<file path="config.mk">
export PLATFORM = ihp-sg13g2
export DESIGN_NAME = dbg_cmd_bridge_flat
export DESIGN_NICKNAME = d
export VERILOG_FILES = /design/src/rtl/dbg_cmd_bridge_pkg.sv /design/src/rtl/dbg_cmd_bridge_if.sv /design/src/rtl/dbg_cmd_bridge.sv /design/src/flat_wrapper.sv
export SDC_FILE = /design/constraint.sdc
export NUM_CORES = 1
export LEC_CHECK = 0
export BUFFER_PORTS_ARGS = -buffer_cell sg13g2_buf_2
export CAP_MARGIN = 20
export CORE_UTILIZATION = 50
export DETAILED_ROUTE_END_ITERATION = 10
export MAX_ROUTING_LAYER = Metal4
export PLACE_DENSITY_LB_ADDON = 0.15
export SLEW_MARGIN = 20
export SYNTH_ARGS = -nofsm -noshare
export SYNTH_HDL_FRONTEND = slang
export SYNTH_SLANG_ARGS = --single-unit
</file>
<file path="constraint.sdc">
create_clock -name clk -period 2.43 [get_ports clk]
set_input_delay 0 -clock clk [delete_from_list [all_inputs] [get_ports clk]]
set_output_delay 0 -clock clk [all_outputs]
set_load 0.02 [all_outputs]
</file>
<file path="src/rtl/dbg_cmd_bridge_pkg.sv">
// Shared types and protocol constants for the host-to-debug-bus command bridge.
package dbg_cmd_bridge_pkg;

   typedef logic [3:0]  seg_t;
   typedef logic [11:0] seg_addr_t;

   // Debug-bus address: segment select on top, 12-bit offset within the segment.
   typedef struct packed {
      seg_t      seg;
      seg_addr_t addr;
   } addr_t;

   localparam logic [7:0] OP_WR    = 8'h57;
   localparam logic [7:0] OP_RD    = 8'h52;
   localparam logic [7:0] OP_BURST = 8'h42;
   localparam logic [7:0] RSP_ACK  = 8'h4B;
   localparam logic [7:0] RSP_NAK  = 8'h3F;

   typedef enum logic [2:0] {
      IDLE,
      ADDR_HI,
      ADDR_LO,
      LEN,
      DATA,
      WRITE,
      RD_WAIT,
      RESP
   } bridge_state_e;

   function automatic logic is_valid_op(input logic [7:0] op);
      return (op == OP_WR) || (op == OP_RD) || (op == OP_BURST);
   endfunction

endpackage

</file>
<file path="src/rtl/dbg_cmd_bridge_if.sv">
// Host byte stream, response byte stream and debug-bus signals of the bridge.
interface dbg_cmd_bridge_if;
   import dbg_cmd_bridge_pkg::*;

   logic [7:0] rx_data;
   logic       rx_valid;
   logic       rx_ready;
   logic [7:0] tx_data;
   logic       tx_valid;
   logic       tx_ready;
   addr_t      dbg_addr;
   logic       dbg_wen;
   logic [7:0] dbg_wdata;
   logic [7:0] dbg_rdata;

   // Bridge side.
   modport master (
      input  rx_data, rx_valid, tx_ready, dbg_rdata,
      output rx_ready, tx_data, tx_valid, dbg_addr, dbg_wen, dbg_wdata
   );

   // Host link and debug controller side.
   modport slave (
      output rx_data, rx_valid, tx_ready, dbg_rdata,
      input  rx_ready, tx_data, tx_valid, dbg_addr, dbg_wen, dbg_wdata
   );

endinterface

</file>
<file path="src/rtl/dbg_cmd_bridge.sv">
// Parses host command bytes (write, read, burst write) into debug-bus cycles
// and returns one response byte per command.
module dbg_cmd_bridge
   import dbg_cmd_bridge_pkg::*;
#(
   parameter int RD_LAT      = 1,
   parameter int TIMEOUT_CYC = 1000000
) (
   input  logic             clk,
   input  logic             rst,
   dbg_cmd_bridge_if.master bus,
   output logic             busy,
   output logic             err_timeout
);

   localparam int TW = $clog2(TIMEOUT_CYC + 1);

   bridge_state_e state, state_nxt;
   logic [7:0]    op;
   logic [7:0]    cnt;
   logic [TW-1:0] gap;
   logic          accept;
   logic          gap_expired;
   logic          rd_done;
   logic          burst_done;

   assign accept      = bus.rx_valid && bus.rx_ready;
   // Abort when the idle cycle that is ending is the TIMEOUT_CYC-th one.
   assign gap_expired = (gap == TW'(TIMEOUT_CYC - 1));
   // In RD_WAIT the gap counter doubles as the read-latency counter.
   assign rd_done     = (gap == TW'(RD_LAT));
   assign burst_done  = (op == OP_WR) || (cnt == 8'd0);

   // Handshake and status outputs decoded from the current state.
   always_comb begin
      bus.rx_ready = state inside {IDLE, ADDR_HI, ADDR_LO, LEN, DATA};
      bus.tx_valid = (state == RESP);
      // The debug controller may not share this reset, so the strobe is gated
      // off combinationally to keep a reset edge from committing a write.
      bus.dbg_wen  = (state == WRITE) && !rst;
      busy         = (state != IDLE);
   end

   // State register.
   always_ff @(posedge clk) begin
      // NOTE: state elements use non-blocking assignments so every flop samples
      // the pre-edge values, independent of process ordering.
      if (rst) state <= IDLE;
      else     state <= state_nxt;
   end

   // Next-state decode.
   always_comb begin
      // NOTE: default assigned first so no path leaves state_nxt unassigned,
      // which would otherwise infer a latch.
      state_nxt = state;
      case (state)
         IDLE:    if (accept) state_nxt = is_valid_op(bus.rx_data) ? ADDR_HI : RESP;
         ADDR_HI: if (accept) state_nxt = ADDR_LO;
                  else if (gap_expired) state_nxt = IDLE;
         ADDR_LO: if (accept) begin
                     if (op == OP_RD)         state_nxt = RD_WAIT;
                     else if (op == OP_BURST) state_nxt = LEN;
                     else                     state_nxt = DATA;
                  end else if (gap_expired) state_nxt = IDLE;
         LEN:     if (accept) state_nxt = DATA;
                  else if (gap_expired) state_nxt = IDLE;
         DATA:    if (accept) state_nxt = WRITE;
                  else if (gap_expired) state_nxt = IDLE;
         WRITE:   state_nxt = burst_done ? RESP : DATA;
         RD_WAIT: if (rd_done) state_nxt = RESP;
         RESP:    if (bus.tx_ready) state_nxt = IDLE;
         default: state_nxt = IDLE;
      endcase
   end

   // Command datapath: opcode, address, data, burst count, gap timer, response.
   always_ff @(posedge clk) begin
      if (rst) begin
         op            <= 8'h00;
         cnt           <= 8'h00;
         gap           <= '0;
         bus.dbg_addr  <= '0;
         bus.dbg_wdata <= 8'h00;
         bus.tx_data   <= 8'h00;
         err_timeout   <= 1'b0;
      end else begin
         if (accept || (state_nxt != state)) gap <= '0;
         else if (state inside {ADDR_HI, ADDR_LO, LEN, DATA, RD_WAIT}) gap <= gap + TW'(1);

         case (state)
            IDLE: if (accept) begin
               op <= bus.rx_data;
               if (is_valid_op(bus.rx_data)) err_timeout <= 1'b0;
               else                          bus.tx_data <= RSP_NAK;
            end
            ADDR_HI: begin
               if (accept) bus.dbg_addr <= {bus.rx_data, bus.dbg_addr[7:0]};
               else if (gap_expired) err_timeout <= 1'b1;
            end
            ADDR_LO: begin
               if (accept) bus.dbg_addr <= {bus.dbg_addr[15:8], bus.rx_data};
               else if (gap_expired) err_timeout <= 1'b1;
            end
            LEN: begin
               if (accept) cnt <= bus.rx_data;
               else if (gap_expired) err_timeout <= 1'b1;
            end
            DATA: begin
               if (accept) bus.dbg_wdata <= bus.rx_data;
               else if (gap_expired) err_timeout <= 1'b1;
            end
            WRITE: begin
               if (burst_done) begin
                  bus.tx_data <= RSP_ACK;
               end else begin
                  cnt               <= cnt - 8'd1;
                  bus.dbg_addr.addr <= bus.dbg_addr.addr + 12'd1;
               end
            end
            RD_WAIT: if (rd_done) bus.tx_data <= bus.dbg_rdata;
            default: ;
         endcase
      end
   end

endmodule

</file>
<file path="src/flat_wrapper.sv">
// flat-port wrapper written by rule: the top's interface ports become plain ports
module dbg_cmd_bridge_flat import dbg_cmd_bridge_pkg::*;
#(
   parameter int RD_LAT      = 1,
   parameter int TIMEOUT_CYC = 1000000
)
  (clk, rst, busy, err_timeout, bus_rx_data, bus_rx_valid, bus_tx_ready, bus_dbg_rdata, bus_rx_ready, bus_tx_data, bus_tx_valid, bus_dbg_addr, bus_dbg_wen, bus_dbg_wdata);
  dbg_cmd_bridge_if bus_i ();
  input  logic clk;
  input  logic rst;
  output logic busy;
  output logic err_timeout;
  input wire logic [$bits(bus_i.rx_data)-1:0] bus_rx_data;
  input wire logic [$bits(bus_i.rx_valid)-1:0] bus_rx_valid;
  input wire logic [$bits(bus_i.tx_ready)-1:0] bus_tx_ready;
  input wire logic [$bits(bus_i.dbg_rdata)-1:0] bus_dbg_rdata;
  output wire logic [$bits(bus_i.rx_ready)-1:0] bus_rx_ready;
  output wire logic [$bits(bus_i.tx_data)-1:0] bus_tx_data;
  output wire logic [$bits(bus_i.tx_valid)-1:0] bus_tx_valid;
  output wire logic [$bits(bus_i.dbg_addr)-1:0] bus_dbg_addr;
  output wire logic [$bits(bus_i.dbg_wen)-1:0] bus_dbg_wen;
  output wire logic [$bits(bus_i.dbg_wdata)-1:0] bus_dbg_wdata;
  assign bus_i.rx_data = bus_rx_data;
  assign bus_i.rx_valid = bus_rx_valid;
  assign bus_i.tx_ready = bus_tx_ready;
  assign bus_i.dbg_rdata = bus_dbg_rdata;
  assign bus_rx_ready = bus_i.rx_ready;
  assign bus_tx_data = bus_i.tx_data;
  assign bus_tx_valid = bus_i.tx_valid;
  assign bus_dbg_addr = bus_i.dbg_addr;
  assign bus_dbg_wen = bus_i.dbg_wen;
  assign bus_dbg_wdata = bus_i.dbg_wdata;
  dbg_cmd_bridge #(.RD_LAT(RD_LAT), .TIMEOUT_CYC(TIMEOUT_CYC)) u_core (.clk(clk), .rst(rst), .bus(bus_i), .busy(busy), .err_timeout(err_timeout));
endmodule
</file>
== Word-level counts from Yosys, hierarchy flattened ==
Index checks and enable logic that the tools add are counted.

* Reductions and logical operators: 27
* $add $sub $neg: 3
* Bitwise operators: 2
* Mux-type cells: 31
* Equality and inequality tests: 27

{| class="wikitable"
|+ Operators by type and width
! cell !! count
|-
| $mux W8 || 7
|-
| $eq A8 B7 Y1 const B || 6
|-
| $pmux W12 S3 || 1
|-
| $mux W3 || 11
|-
| $pmux W3 S8 || 1
|-
| $pmux W8 S3 || 1
|-
| $add A20 B1 Y20 const B || 1
|-
| $eq A20 B1 Y1 const B || 1
|-
| $eq A20 B20 Y1 const B || 1
|-
| $mux W16 || 1
|-
| $pmux W8 S2 || 1
|-
| $ne A2 B1 Y1 const B || 7
|-
| $add A12 B1 Y12 const B || 1
|-
| $eq A3 B3 Y1 const B || 4
|-
| $mux W12 || 1
|-
| $reduce_and A5 Y1 || 2
|-
| $reduce_bool A5 Y1 || 2
|-
| $logic_not A8 Y1 || 1
|-
| $ne A2 B2 Y1 const B || 4
|-
| $pmux W4 S2 || 1
|-
| $reduce_and A4 Y1 || 2
|-
| $reduce_bool A2 Y1 || 4
|-
| $sub A8 B1 Y8 const B || 1
|-
| $eq A3 B2 Y1 const B || 2
|-
| other kinds (15) || 26
|}

* Register bits: 72
* Input port bits: 20
* Output and inout port bits: 37

== Longest topological paths before layout ==
Gate-level depths: netlist of run 1.

* Depth after elaboration: 9
* Depth in mapped cells: 10

== Worst setup path after synthesis of run 1 ==
OpenSTA, ideal clock, no wires.

* Path kind: register to register
* Start point: reg, netlist name u_core.bus.dbg_addr[2]
* End point: reg, netlist name u_core.bus.dbg_addr[10]
* Setup time: 130 ps
* Data arrival time: 1,151 ps
* Stages on the path, launching flop included: 8
* Required time: 2,300 ps
* Setup slack: 1,149 ps
* Cells stage by stage: dfrbpq_1 and4_1 buf_1 and4_1 and3_1 a21o_1 a21oi_1 nor3_1

* Cells in the longest elaborated chain, start to end: 3

{| class="wikitable"
|+ Ends and longest elaborated chain
! element !! line !! source
|-
| $add A12 B1 Y12 || dbg_cmd_bridge.sv:118 || <nowiki>bus.dbg_addr.addr <= bus.dbg_addr.addr + 12'd1;</nowiki>
|-
| $mux W12 || dbg_cmd_bridge.sv:114 || <nowiki>if (burst_done) begin</nowiki>
|-
| $pmux W12 S3 || dbg_cmd_bridge.sv:91 || <nowiki>case (state)</nowiki>
|}

No other way between the ends. The select of a mux whose other input is x is not followed.
A chain may end at the register's enable or synchronous reset.

== Worst setup path after layout of run 1 ==
* Start point: reg u_core.state[1]
* End point: reg, netlist name u_core.bus.tx_data[4]

* Cells in the longest elaborated chain, start to end: 5
* Elaborated cells between the ends (all ways): 16
* Those cells by class: eq/ne: 10; mux: 1; reduce/logical: 5

{| class="wikitable"
|+ Ends and longest elaborated chain
! element !! line !! source
|-
| from (decl) || dbg_cmd_bridge.sv:18 || <nowiki>bridge_state_e state, state_nxt;</nowiki>
|-
| from (signal assigned) || dbg_cmd_bridge.sv:49 || <nowiki>else state <= state_nxt;</nowiki>
|-
| $eq A3 B1 Y1 (tied with other cells) || dbg_cmd_bridge.sv:36 || <nowiki>bus.rx_ready = state inside {IDLE, ADDR_HI, ADDR_LO, LEN, DATA};</nowiki>
|-
| $reduce_bool A5 Y1 || dbg_cmd_bridge.sv:36 ||
|-
| $logic_and A1 B1 Y1 || dbg_cmd_bridge.sv:27 || <nowiki>assign accept = bus.rx_valid && bus.rx_ready;</nowiki>
|-
| $ne A2 B1 Y1 (no line) || - ||
|-
| $reduce_and A5 Y1 (no line) || - ||
|}

Several ways; a longest one is shown, not always the timed one.

==> run summary, run 1 <==
Status: complete, but fails checks
Violated checks: fanout limit
Metal3 Use GR: 0.133
RR Endpoint: u_core.bus.tx_data[4]
Seq pwr share: 0.564
Tot GR Track Use: 0.119
Vias per cell: 5.95
Metal4 usage: 0
Clock Sinks: 72
Final hold vios: 0
Worst setup path startpoint: u_core.state[1]
Post_cts resized: 0
R2r setup slk: 0.54 ns
Commonest non-fill, non-tap cell in the layout: nand2_1
Psw: 697 uW
Worst EP required: 2.65 ns
Die height: 161 um
Reg clk slew, reported paths: 0.04 ns
DP Wirelength: 12000 um
Post-Syn Area: 7990 um2
Pins over their fanout limit: 1
FF-to-FF Start: u_core.state[1]
Largest net degree at the start of global routing: 17
Maxcap violations: 0
Die area: 26100 um2
Worst reg-to-reg path cell count: 9
# H-tree levels: 4
Avg Inst Size Synth: 15.5 um2
DRT iter0 DRCs: 223
Pre-antenna DRT Iters: 5
Commonest cells after routing, fill and taps aside: 73 x nand2_1, 72 x dfrbpq_1, 72 x tiehi, 56 x a21oi_1, 56 x buf_2
IO buf count: 56
Via count: 4007
Hold Path Depth: 5
Initial antenna violation count: 0
Worst-skew pair later-pin latency: 0.34 ns
Comb power frac: 0.163
Number of synthesized register bits: 72
First-pass GRT wire length: 25800 um
Cts bufs inserted: 17
Slew Viols, Final: 0
Sw Share: 0.227
Unrepaired setup endpoints after global routing: false
Max Buffers Root-to-Sink: 2
Critical path class: reg -> reg
Worst-path maximum fanout: 8
Chip width: 161 um
Syn. warnings: 1
Mapped Cells: 514
N_diodes: 0
F_max: 0.530 GHz
# IOs: 57
Post-Place Cells: 632
Synth cell types: 35
Top FF cell, synth: dfrbpq_1
Rows: 33
Area grow syn2layout: 18.7%
Vias in the first global route: 4084
Peak supply drop: 5140 uV
Setup Viol. Count Final: 0
Root buffer cell: buf_4
N_taps: 0
Clk pwr share: 0.273
Filler cell count: 855
Critical path endpoint: u_core.bus.tx_data[4]
GRT Max-Usage Layer: Metal2
Pleak: 430 nW
TNS Setup: 0 ns
Routability Congestion: 0.636
Tot Pwr: 3.07 mW
Routed wire length: 15800 um
Total internal power: 2.38 mW
Metal2 Use GR: 0.219
Core footprint: 15700 um2
Share of layout cells above drive strength 1: 0.162
Final ANT Viol Nets: 0
Fin nets: 688
PwrDens: 324 nW/um2
Worst Hold Class: in -> reg
Worst Skew: 0.00944 ns
CTS tree: built
Worst rel slew slack: 0.829
Final Critical Period: 1.89 ns
Tcrit/Tclk final: 0.777
Crit end category: flip-flop
Starting Density: 0.509
Routed WL per cell: 23.4 um
Layout Utilization: 0.605
Slew @ Worst Pin: 0.428 ns
Sequential share of the synthesized area: 0.442
CP startpoint kind: flip-flop
Remaining Overflow, GRT: 0
Setup ws final: 0.542 ns
Worst slack, placed: 0.620 ns
DRC viols: 0
Crit path arrival time: 2.11 ns
Finished Layout Cells: 674
==> layer usage <==
metal   vias up  wire, um  share of wire
Metal1     2079         -              -
Metal4        0       532          0.034
Metal5        -         0              0
Metal3       98      7120           0.45
Metal2     1830      8120           0.51
==> layout make-up <==
cell class              instances  area [um2]  share of cell area
clock inverters                 8        43.5             0.00459
inverters                      13        70.8             0.00746
flip-flops and latches         72        3530               0.372
clock buffers                  17         392              0.0413
multi-input cells             388        3920               0.413
tie cells                      72         523              0.0551
repair buffers                104        1010               0.107
==> how the worst min path moves through the flow <==
stage                   startpoint                      end
CTS                   bus_rx_valid       u_core.err_timeout
global placement               rst    u_core.bus.tx_data[0]
finish                bus_tx_ready          u_core.state[2]
floorplan           bus_rx_data[4]  u_core.bus.dbg_addr[12]
global route          bus_rx_valid       u_core.err_timeout
detailed placement             rst    u_core.bus.tx_data[4]
==> Yosys cell counts (11+ instances only) <==
cell	n	area [um2]
or2_1	12	109
buf_2	12	109
and2_1	18	163
xnor2_1	12	174
o21ai_1	27	245
nand4_1	11	120
nand2_1	73	530
nand3_1	17	154
inv_1	13	70.8
nor3_1	25	227
buf_1	13	94.3
dfrbpq_1	72	3530
nor3_2	22	359
nor2_1	29	210
a21oi_1	56	508
==> what timing repair did <==
action | 4_1_cts | 5_1_grt
setup buffers | 0 | 0
endpoints found under the hold margin | 32 | 0
hold buffers | 17 | 0
==> power groups by stage <==
stage	clock (mW)	sequential, mW	combinational, mW
floorplan	0	1.76	0.369
detailed placement	0	1.75	0.478
global placement	0	1.75	0.469
CTS	0.858	1.73	0.499
global route	0.921	1.74	0.555
finish	0.839	1.73	0.502
==> state kept, by name, summed over array words and instances (netlist names) <==
| register | cells |
|---|---|
| u_core.bus.dbg_wdata | 8 |
| u_core.bus.dbg_addr | 16 |
| u_core.op | 8 |
| u_core.bus.tx_data | 8 |
| u_core.err_timeout | 1 |
| u_core.state | 3 |
| u_core.gap | 20 |
| u_core.cnt | 8 |
==> cell families after synthesis <==
family,synth area share
compound gates,0.127
xor+xnor,0.0400
buf+inv,0.0672
flops,0.442
mux,0.0114
other cells,0.000908
simple gates,0.312
==> worst max-delay path: stages, from the launching register on <==
cell and delay [ns]:
dfrbpq_1 0.22, buf_1 0.17, nor2b_2 0.14, and2_1 0.14, buf_1 0.19, o21ai_1 0.14
buf_1 0.18, a221oi_1 0.16, nor3_1 0.05, dlygate4sd3_1 0.38
==> through the flow <==
stage          area (um2)  hold slack (ns)
3_5_place_dp         8770            0.190
4_1_cts              9480           0.0943
2_1_floorplan        8500            0.106
5_1_grt              9480            0.103
3_3_place_gp         8770            0.189
6_report             9480            0.108
Note: power is estimated with default switching activity, not from simulation.
==> inputs of run 2 (changes only) <==
- clock period: 2.43 -> 1.9 ns (I/O delays scaled with it)
==> run 2 against run 1 <==
Compared with the run above: the run still ends with fanout limit unresolved; final cell count increased by 0.59%; sequential power grew 28%; clock power rose by 29%; register-to-register slack got worse by 0.37 ns; global-route usage down 0.11 points; critical path depth fell by 2; via count shrank 2.6%; total power up 28%; die area is the same; sequential share of layout area down 0.16 points; first-iteration DRC count is 11% lower; core utilization up 0.27 points; critical path type unchanged; critical endpoint is now u_core.bus.tx_data[7]; largest cell class unchanged; largest power group unchanged.
==> run summary, run 2 (synthesis gave the netlist of run 1 again) <==
Status: complete, but fails checks
Violated checks: fanout limit
Total internal power: 3.05 mW (+28%)
DRC viols: 0 (unchanged)
Final hold vios: 0 (unchanged)
Vias per cell: 5.76 (-3.2%)
Largest net degree at the start of global routing: 17 (unchanged)
Pins over their fanout limit: 1 (unchanged)
Final Critical Period: 1.73 ns (-0.158 ns)
Critical path buffers and inverters: 1 (-3)
Crit path arrival time: 1.95 ns (-0.16 ns)
Cts bufs inserted: 17 (unchanged)
Psw: 899 uW (+29%)
WL Metal3: 7110 um (-0.11%)
Tot GR Track Use: 0.118 (-0.00105)
Max Buffers Root-to-Sink: 2 (unchanged)
Reg clk slew, reported paths: 0.03 ns (about the same)
N_taps: 0 (unchanged)
Vias in the first global route: 4204 (+2.9%)
Comb power frac: 0.166 (+0.003)
Root buffer cell: buf_4
Dpl cell area: 8810 um2 (+0.48%)
Initial antenna violation count: 0 (unchanged)
Unrepaired setup endpoints after global routing: false
Max FFs per register: 20 (unchanged)
Crit path largest cell delay: 0.38 ns (about the same)
Worst Hold Class: in -> reg
Tot Pwr: 3.95 mW (+28%)
Final instance area: 9530 um2 (+0.44%)
TNS Setup: 0 ns (unchanged)
Sw Share: 0.228 (+0.00103)
Maxcap violations: 0 (unchanged)
Crit-path slowest cell: dlygate4sd3_1
CP delay by family, top: simple AND/OR/NAND/NOR gates
Metal4 usage: 0.00122 (+0.00122)
Worst-path maximum fanout: 8 (unchanged)
Clk pwr share: 0.273 (about the same)
Core footprint: 15700 um2 (unchanged)
Metal4 Routed Length: 422 um (-21%)
Fin nets: 692 (+0.58%)
Seq pwr share: 0.561 (-0.003)
Commonest non-fill, non-tap cell in the layout: nand2_1
F_max: 0.578 GHz (+9.1%)
Pleak: 429 nW (-0.26%)
Crit end category: flip-flop
Share of layout cells above drive strength 1: 0.167 (+0.00495)
# H-tree levels: 4 (unchanged)
Rows: 33 (unchanged)
Peak supply drop: 6130 uV (+19%)
Routability Congestion: 0.638 (+0.24%)
Starting Density: 0.509 (unchanged)
# IOs: 57 (unchanged)
CTS tree: built
N_diodes: 0 (unchanged)
Regs by FF count: u_core.gap: 20 flops, u_core.bus.dbg_addr: 16 flops
Commonest cells after routing, fill and taps aside: 73 x nand2_1, 72 x dfrbpq_1, 72 x tiehi, 59 x buf_2, 56 x a21oi_1
Pre-antenna DRT Iters: 4 (-1)
Worst Skew: 0.00616 ns (-0.00328 ns)
Finished Layout Cells: 678 (+0.59%)
Area grow syn2layout: 19.2%
Remaining Overflow, GRT: 0 (unchanged)
GRT Max-Usage Layer: Metal2
Via count: 3902 (-2.6%)
Routed wire length: 15800 um (+0.21%)
Routed WL per cell: 23.3 um (-0.38%)
Metal3 Use GR: 0.136 (+0.00361)
Slew @ Worst Pin: 0.371 ns (-0.0566 ns)
Post-Place Cells: 636 (+0.63%)
Worst EP required: 2.12 ns (-0.53 ns)
Post-CTS setup buffer count: 0 (unchanged)
Final ANT Viol Nets: 0 (unchanged)
Crit-path cells: nor4_1, and2_1, nand4_1, a21oi_2, o21ai_1, a21oi_1, dlygate4sd3_1
Slew Viols, Final: 0 (unchanged)
Worst rel slew slack: 0.852 (+0.0226)
Metal2 Use GR: 0.210 (-0.00941)
Tcrit/Tclk final: 0.911 (+0.134)
Largest Register: u_core.gap
Clock Sinks: 72 (unchanged)
Die height: 161 um (unchanged)
WHS: 0.128 ns (+0.0195 ns)
PwrDens: 414 nW/um2 (+28%)
Metal2 WL: 8270 um (+1.8%)
DRT iter0 DRCs: 198 (-11%)
Critical path class: reg -> reg
DP Wirelength: 11900 um (-1.2%)
Worst-skew pair later-pin latency: 0.34 ns (about the same)
Die area: 26100 um2 (unchanged)
First-pass GRT wire length: 25800 um (about the same)
Setup Viol. Count Final: 0 (unchanged)
CP startpoint kind: flip-flop
IO buf count: 56 (unchanged)
Chip width: 161 um (unchanged)
-- run 2: cell types whose count changed in the layout (fill, tap and decap cells not counted), sizes merged --
| cell | previous run | this run |
|---|---|---|
| buf | 104 | 108 |
-- run 2: cell type report --
type                       count  area [um2]
tie                           72         523
sequential                    72        3530
clock buffer                  17         392
fill                         849        6160
clock inverter                 8        43.5
timing repair buffer         108        1050
multi-input combinational    388        3920
inverter                      13        70.8
-- run 2: metal layers --
metal,up-vias,part of all wire
Metal5,-,0
Metal4,0,0.027
Metal3,74,0.45
Metal2,1743,0.52
Metal1,2085,-
-- run 2: power by group through the flow --
| stage | combinational, mW | sequential [mW] | clock (mW) |
|---|---|---|---|
| floorplan | 0.472 | 2.25 | 0 |
| detailed placement | 0.629 | 2.23 | 0 |
| finish | 0.655 | 2.21 | 1.08 |
| CTS | 0.652 | 2.21 | 1.11 |
| global route | 0.722 | 2.22 | 1.18 |
| global placement | 0.624 | 2.23 | 0 |
-- run 2: worst paths after layout --
kind / start / endpoint / slack, ns / depth (start not counted)
hold / removal: bus_rx_valid / u_core.err_timeout / 0.13 / 5
hold reg to reg: u_core.bus.dbg_addr[14] / u_core.bus.dbg_addr[14] / 0.30 / 2
setup reg to reg: u_core.gap[11] / u_core.bus.tx_data[7] / 0.17 / 7
setup / recovery: u_core.gap[11] / u_core.bus.tx_data[7] / 0.17 / 7
-- run 2: timing repair --
| action | CTS | global route |
|---|---|---|
| endpoints found under the hold margin | 32 | 0 |
| resized for setup | 0 | 0 |
| hold buffers | 17 | 0 |
| setup endpoints to repair | 0 | 0 |
-- run 2: metrics by stage --
step,setup WS (ns),utilization
finish,0.170,0.607
global route,0.0521,0.607
CTS,0.177,0.607
detailed placement,0.301,0.562
global placement,0.318,0.562
floorplan,0.619,-
-- run 2: worst min-delay path, stage by stage --
cell and delay (ns):
buf_2 0.07, nor2b_2 0.10, nand2_1 0.07, nor3_1 0.05, nor3_1 0.09
==> inputs of run 3 (changes only) <==
- MAX_ROUTING_LAYER: Metal4 -> unset
==> run 3 against run 2 <==
Compared with the run above: the flow still finishes with violations (fanout limit); global-route usage is 3.3 points lower; clock power is essentially flat; largest cell class unchanged; setup slack improved by 0.013 ns.
==> run summary, run 3 (synthesis gave the netlist of run 1 again) <==
Status: complete, but fails checks
Violated checks: fanout limit
Unrepaired setup endpoints after global routing: false
Remaining Overflow, GRT: 0 (unchanged)
DP Wirelength: 11900 um (unchanged)
Worst-path maximum fanout: 8 (unchanged)
Peak supply drop: 6170 uV (+0.57%)
Die area: 26100 um2 (unchanged)
Commonest cells after routing, fill and taps aside: 73 x nand2_1, 72 x dfrbpq_1, 72 x tiehi, 59 x buf_2, 56 x a21oi_1
CP delay by family, top: simple AND/OR/NAND/NOR gates
Crit-path cells: or4_1, nor2b_2, or2_1, and2_1, buf_1, o21ai_1, a21oi_1, dlygate4sd3_1
Worst rel slew slack: 0.848 (-0.00336)
Critical path buffers and inverters: 2 (+1)
Cts bufs inserted: 17 (unchanged)
FF-to-FF Start: u_core.cnt[0]
Chip width: 161 um (unchanged)
Clock Sinks: 72 (unchanged)
Maxcap violations: 0 (unchanged)
R2r setup slk: 0.18 ns (about the same)
Via count: 3932 (+0.77%)
Final instance area: 9530 um2 (unchanged)
Layout Utilization: 0.607 (unchanged)
Critical path class: reg -> reg
Worst-skew pair later-pin latency: 0.34 ns (about the same)
DRC viols: 0 (unchanged)
Reg clk slew, reported paths: 0.03 ns (about the same)
Crit path largest cell delay: 0.38 ns (about the same)
Hold EP: u_core.err_timeout
Tcrit/Tclk final: 0.904 (-0.00686)
Worst Skew: 0.00567 ns (-0.000482 ns)
Hold Path Depth: 5 (unchanged)
Largest Register: u_core.gap
Max FFs per register: 20 (unchanged)
Starting Density: 0.509 (unchanged)
Crit-path slowest cell: dlygate4sd3_1
TNS Setup: 0 ns (unchanged)
# IOs: 57 (unchanged)
Pleak: 429 nW (unchanged)
CTS tree: built
Initial antenna violation count: 0 (unchanged)
Vias per cell: 5.80 (+0.77%)
Final ANT Viol Nets: 0 (unchanged)
Hold path start: bus_rx_valid
Slew @ Worst Pin: 0.380 ns (+0.00842 ns)
Worst EP required: 2.12 ns (about the same)
Pins over their fanout limit: 1 (unchanged)
Setup Viol. Count Final: 0 (unchanged)
Post-CTS setup buffer count: 0 (unchanged)
RR Endpoint: u_core.bus.tx_data[7]
Regs by FF count: u_core.gap: 20 flops, u_core.bus.dbg_addr: 16 flops
Max Buffers Root-to-Sink: 2 (unchanged)
Setup ws final: 0.183 ns (+0.0130 ns)
PwrDens: 415 nW/um2 (+0.13%)
Dpl cell area: 8810 um2 (unchanged)
Crit end category: flip-flop
N_taps: 0 (unchanged)
Worst slack, placed: 0.301 ns (unchanged)
Commonest non-fill, non-tap cell in the layout: nand2_1
Vias in the first global route: 4172 (-0.76%)
Routability Congestion: 0.513 (-20%)
Die height: 161 um (unchanged)
Routed wire length: 15800 um (+0.24%)
Core footprint: 15700 um2 (unchanged)
Crit path arrival time: 1.94 ns (about the same)
Routed WL per cell: 23.4 um (+0.24%)
First-pass GRT wire length: 25700 um (-0.23%)
Worst Hold Class: in -> reg
Final hold vios: 0 (unchanged)
Tot GR Track Use: 0.0848 (-0.0329)
Largest net degree at the start of global routing: 17 (unchanged)
Root buffer cell: buf_4
Area grow syn2layout: 19.2% (unchanged)
Share of layout cells above drive strength 1: 0.167 (unchanged)
DRT iter0 DRCs: 232 (+17%)
IO buf count: 56 (unchanged)
Slew Viols, Final: 0 (unchanged)
Post_cts resized: 0 (unchanged)
CP startpoint kind: flip-flop
Rows: 33 (unchanged)
F_max: 0.582 GHz (+0.76%)
Pre-antenna DRT Iters: 4 (unchanged)
Final Critical Period: 1.72 ns (-0.0130 ns)
N_diodes: 0 (unchanged)
Filler cell count: 849 (unchanged)
Worst reg-to-reg path cell count: 8 (+1)
Fin nets: 692 (unchanged)
# H-tree levels: 4 (unchanged)
run 3: cell counts in the layout (fill, tap and decap cells not counted):
No cell type changed its count.
run 3: power breakdown:
part	total, mW	internal [mW]	switching (mW)
sequential	2.21	2.17	0.0440
combinational	0.655	0.232	0.423
clock	1.08	0.647	0.437
run 3: cell type report:
class / count / area (um2) / share of cell area
Inverter: 13 / 70.8 / 0.00743
Clock inverter: 8 / 43.5 / 0.00457
Timing Repair Buffer: 108 / 1050 / 0.110
Sequential cell: 72 / 3530 / 0.370
Tie cell: 72 / 523 / 0.0549
Multi-Input combinational cell: 388 / 3920 / 0.411
Clock buffer: 17 / 392 / 0.0411
run 3: routing by layer:
metal	track usage	wire length [um]
Metal2	0.210	8310
Metal3	0.137	7160
Metal4	0.00122	375
Metal5	0	0
run 3: what timing repair did:
item                                    4_1_cts  5_1_grt
endpoints found under the setup margin        0        0
hold endpoints to repair                     32        0
hold buffers                                 17        0
run 3: worst max path at each step:
stage | cells after the start | start | end | slack (ns)
final | 8 | u_core.cnt[0] | u_core.bus.tx_data[7] | 0.18
after global placement | 9 | u_core.state[1] | u_core.gap[12] | 0.32
after detailed placement | 9 | u_core.state[1] | u_core.gap[12] | 0.30
after floorplan | 7 | u_core.bus.dbg_addr[2] | u_core.bus.dbg_addr[10] | 0.62
after CTS | 7 | u_core.gap[14] | u_core.bus.tx_data[7] | 0.18
after global routing | 7 | u_core.gap[13] | u_core.bus.tx_data[7] | 0.05
run 3: metrics by stage:
stage / hold slack, ns / power, mW / instances
after floorplan: 0.106 / 2.72 / 585
after global placement: 0.206 / 2.86 / 636
after detailed placement: 0.209 / 2.86 / 636
after CTS: 0.122 / 3.97 / 678
after global routing: 0.130 / 4.12 / 678
final: 0.127 / 3.95 / 678
run 3: worst min-delay path, cell delays in order:
cell and delay [ns]:
buf_2 0.07, nor2b_2 0.10, nand2_1 0.07, nor3_1 0.05, nor3_1 0.09
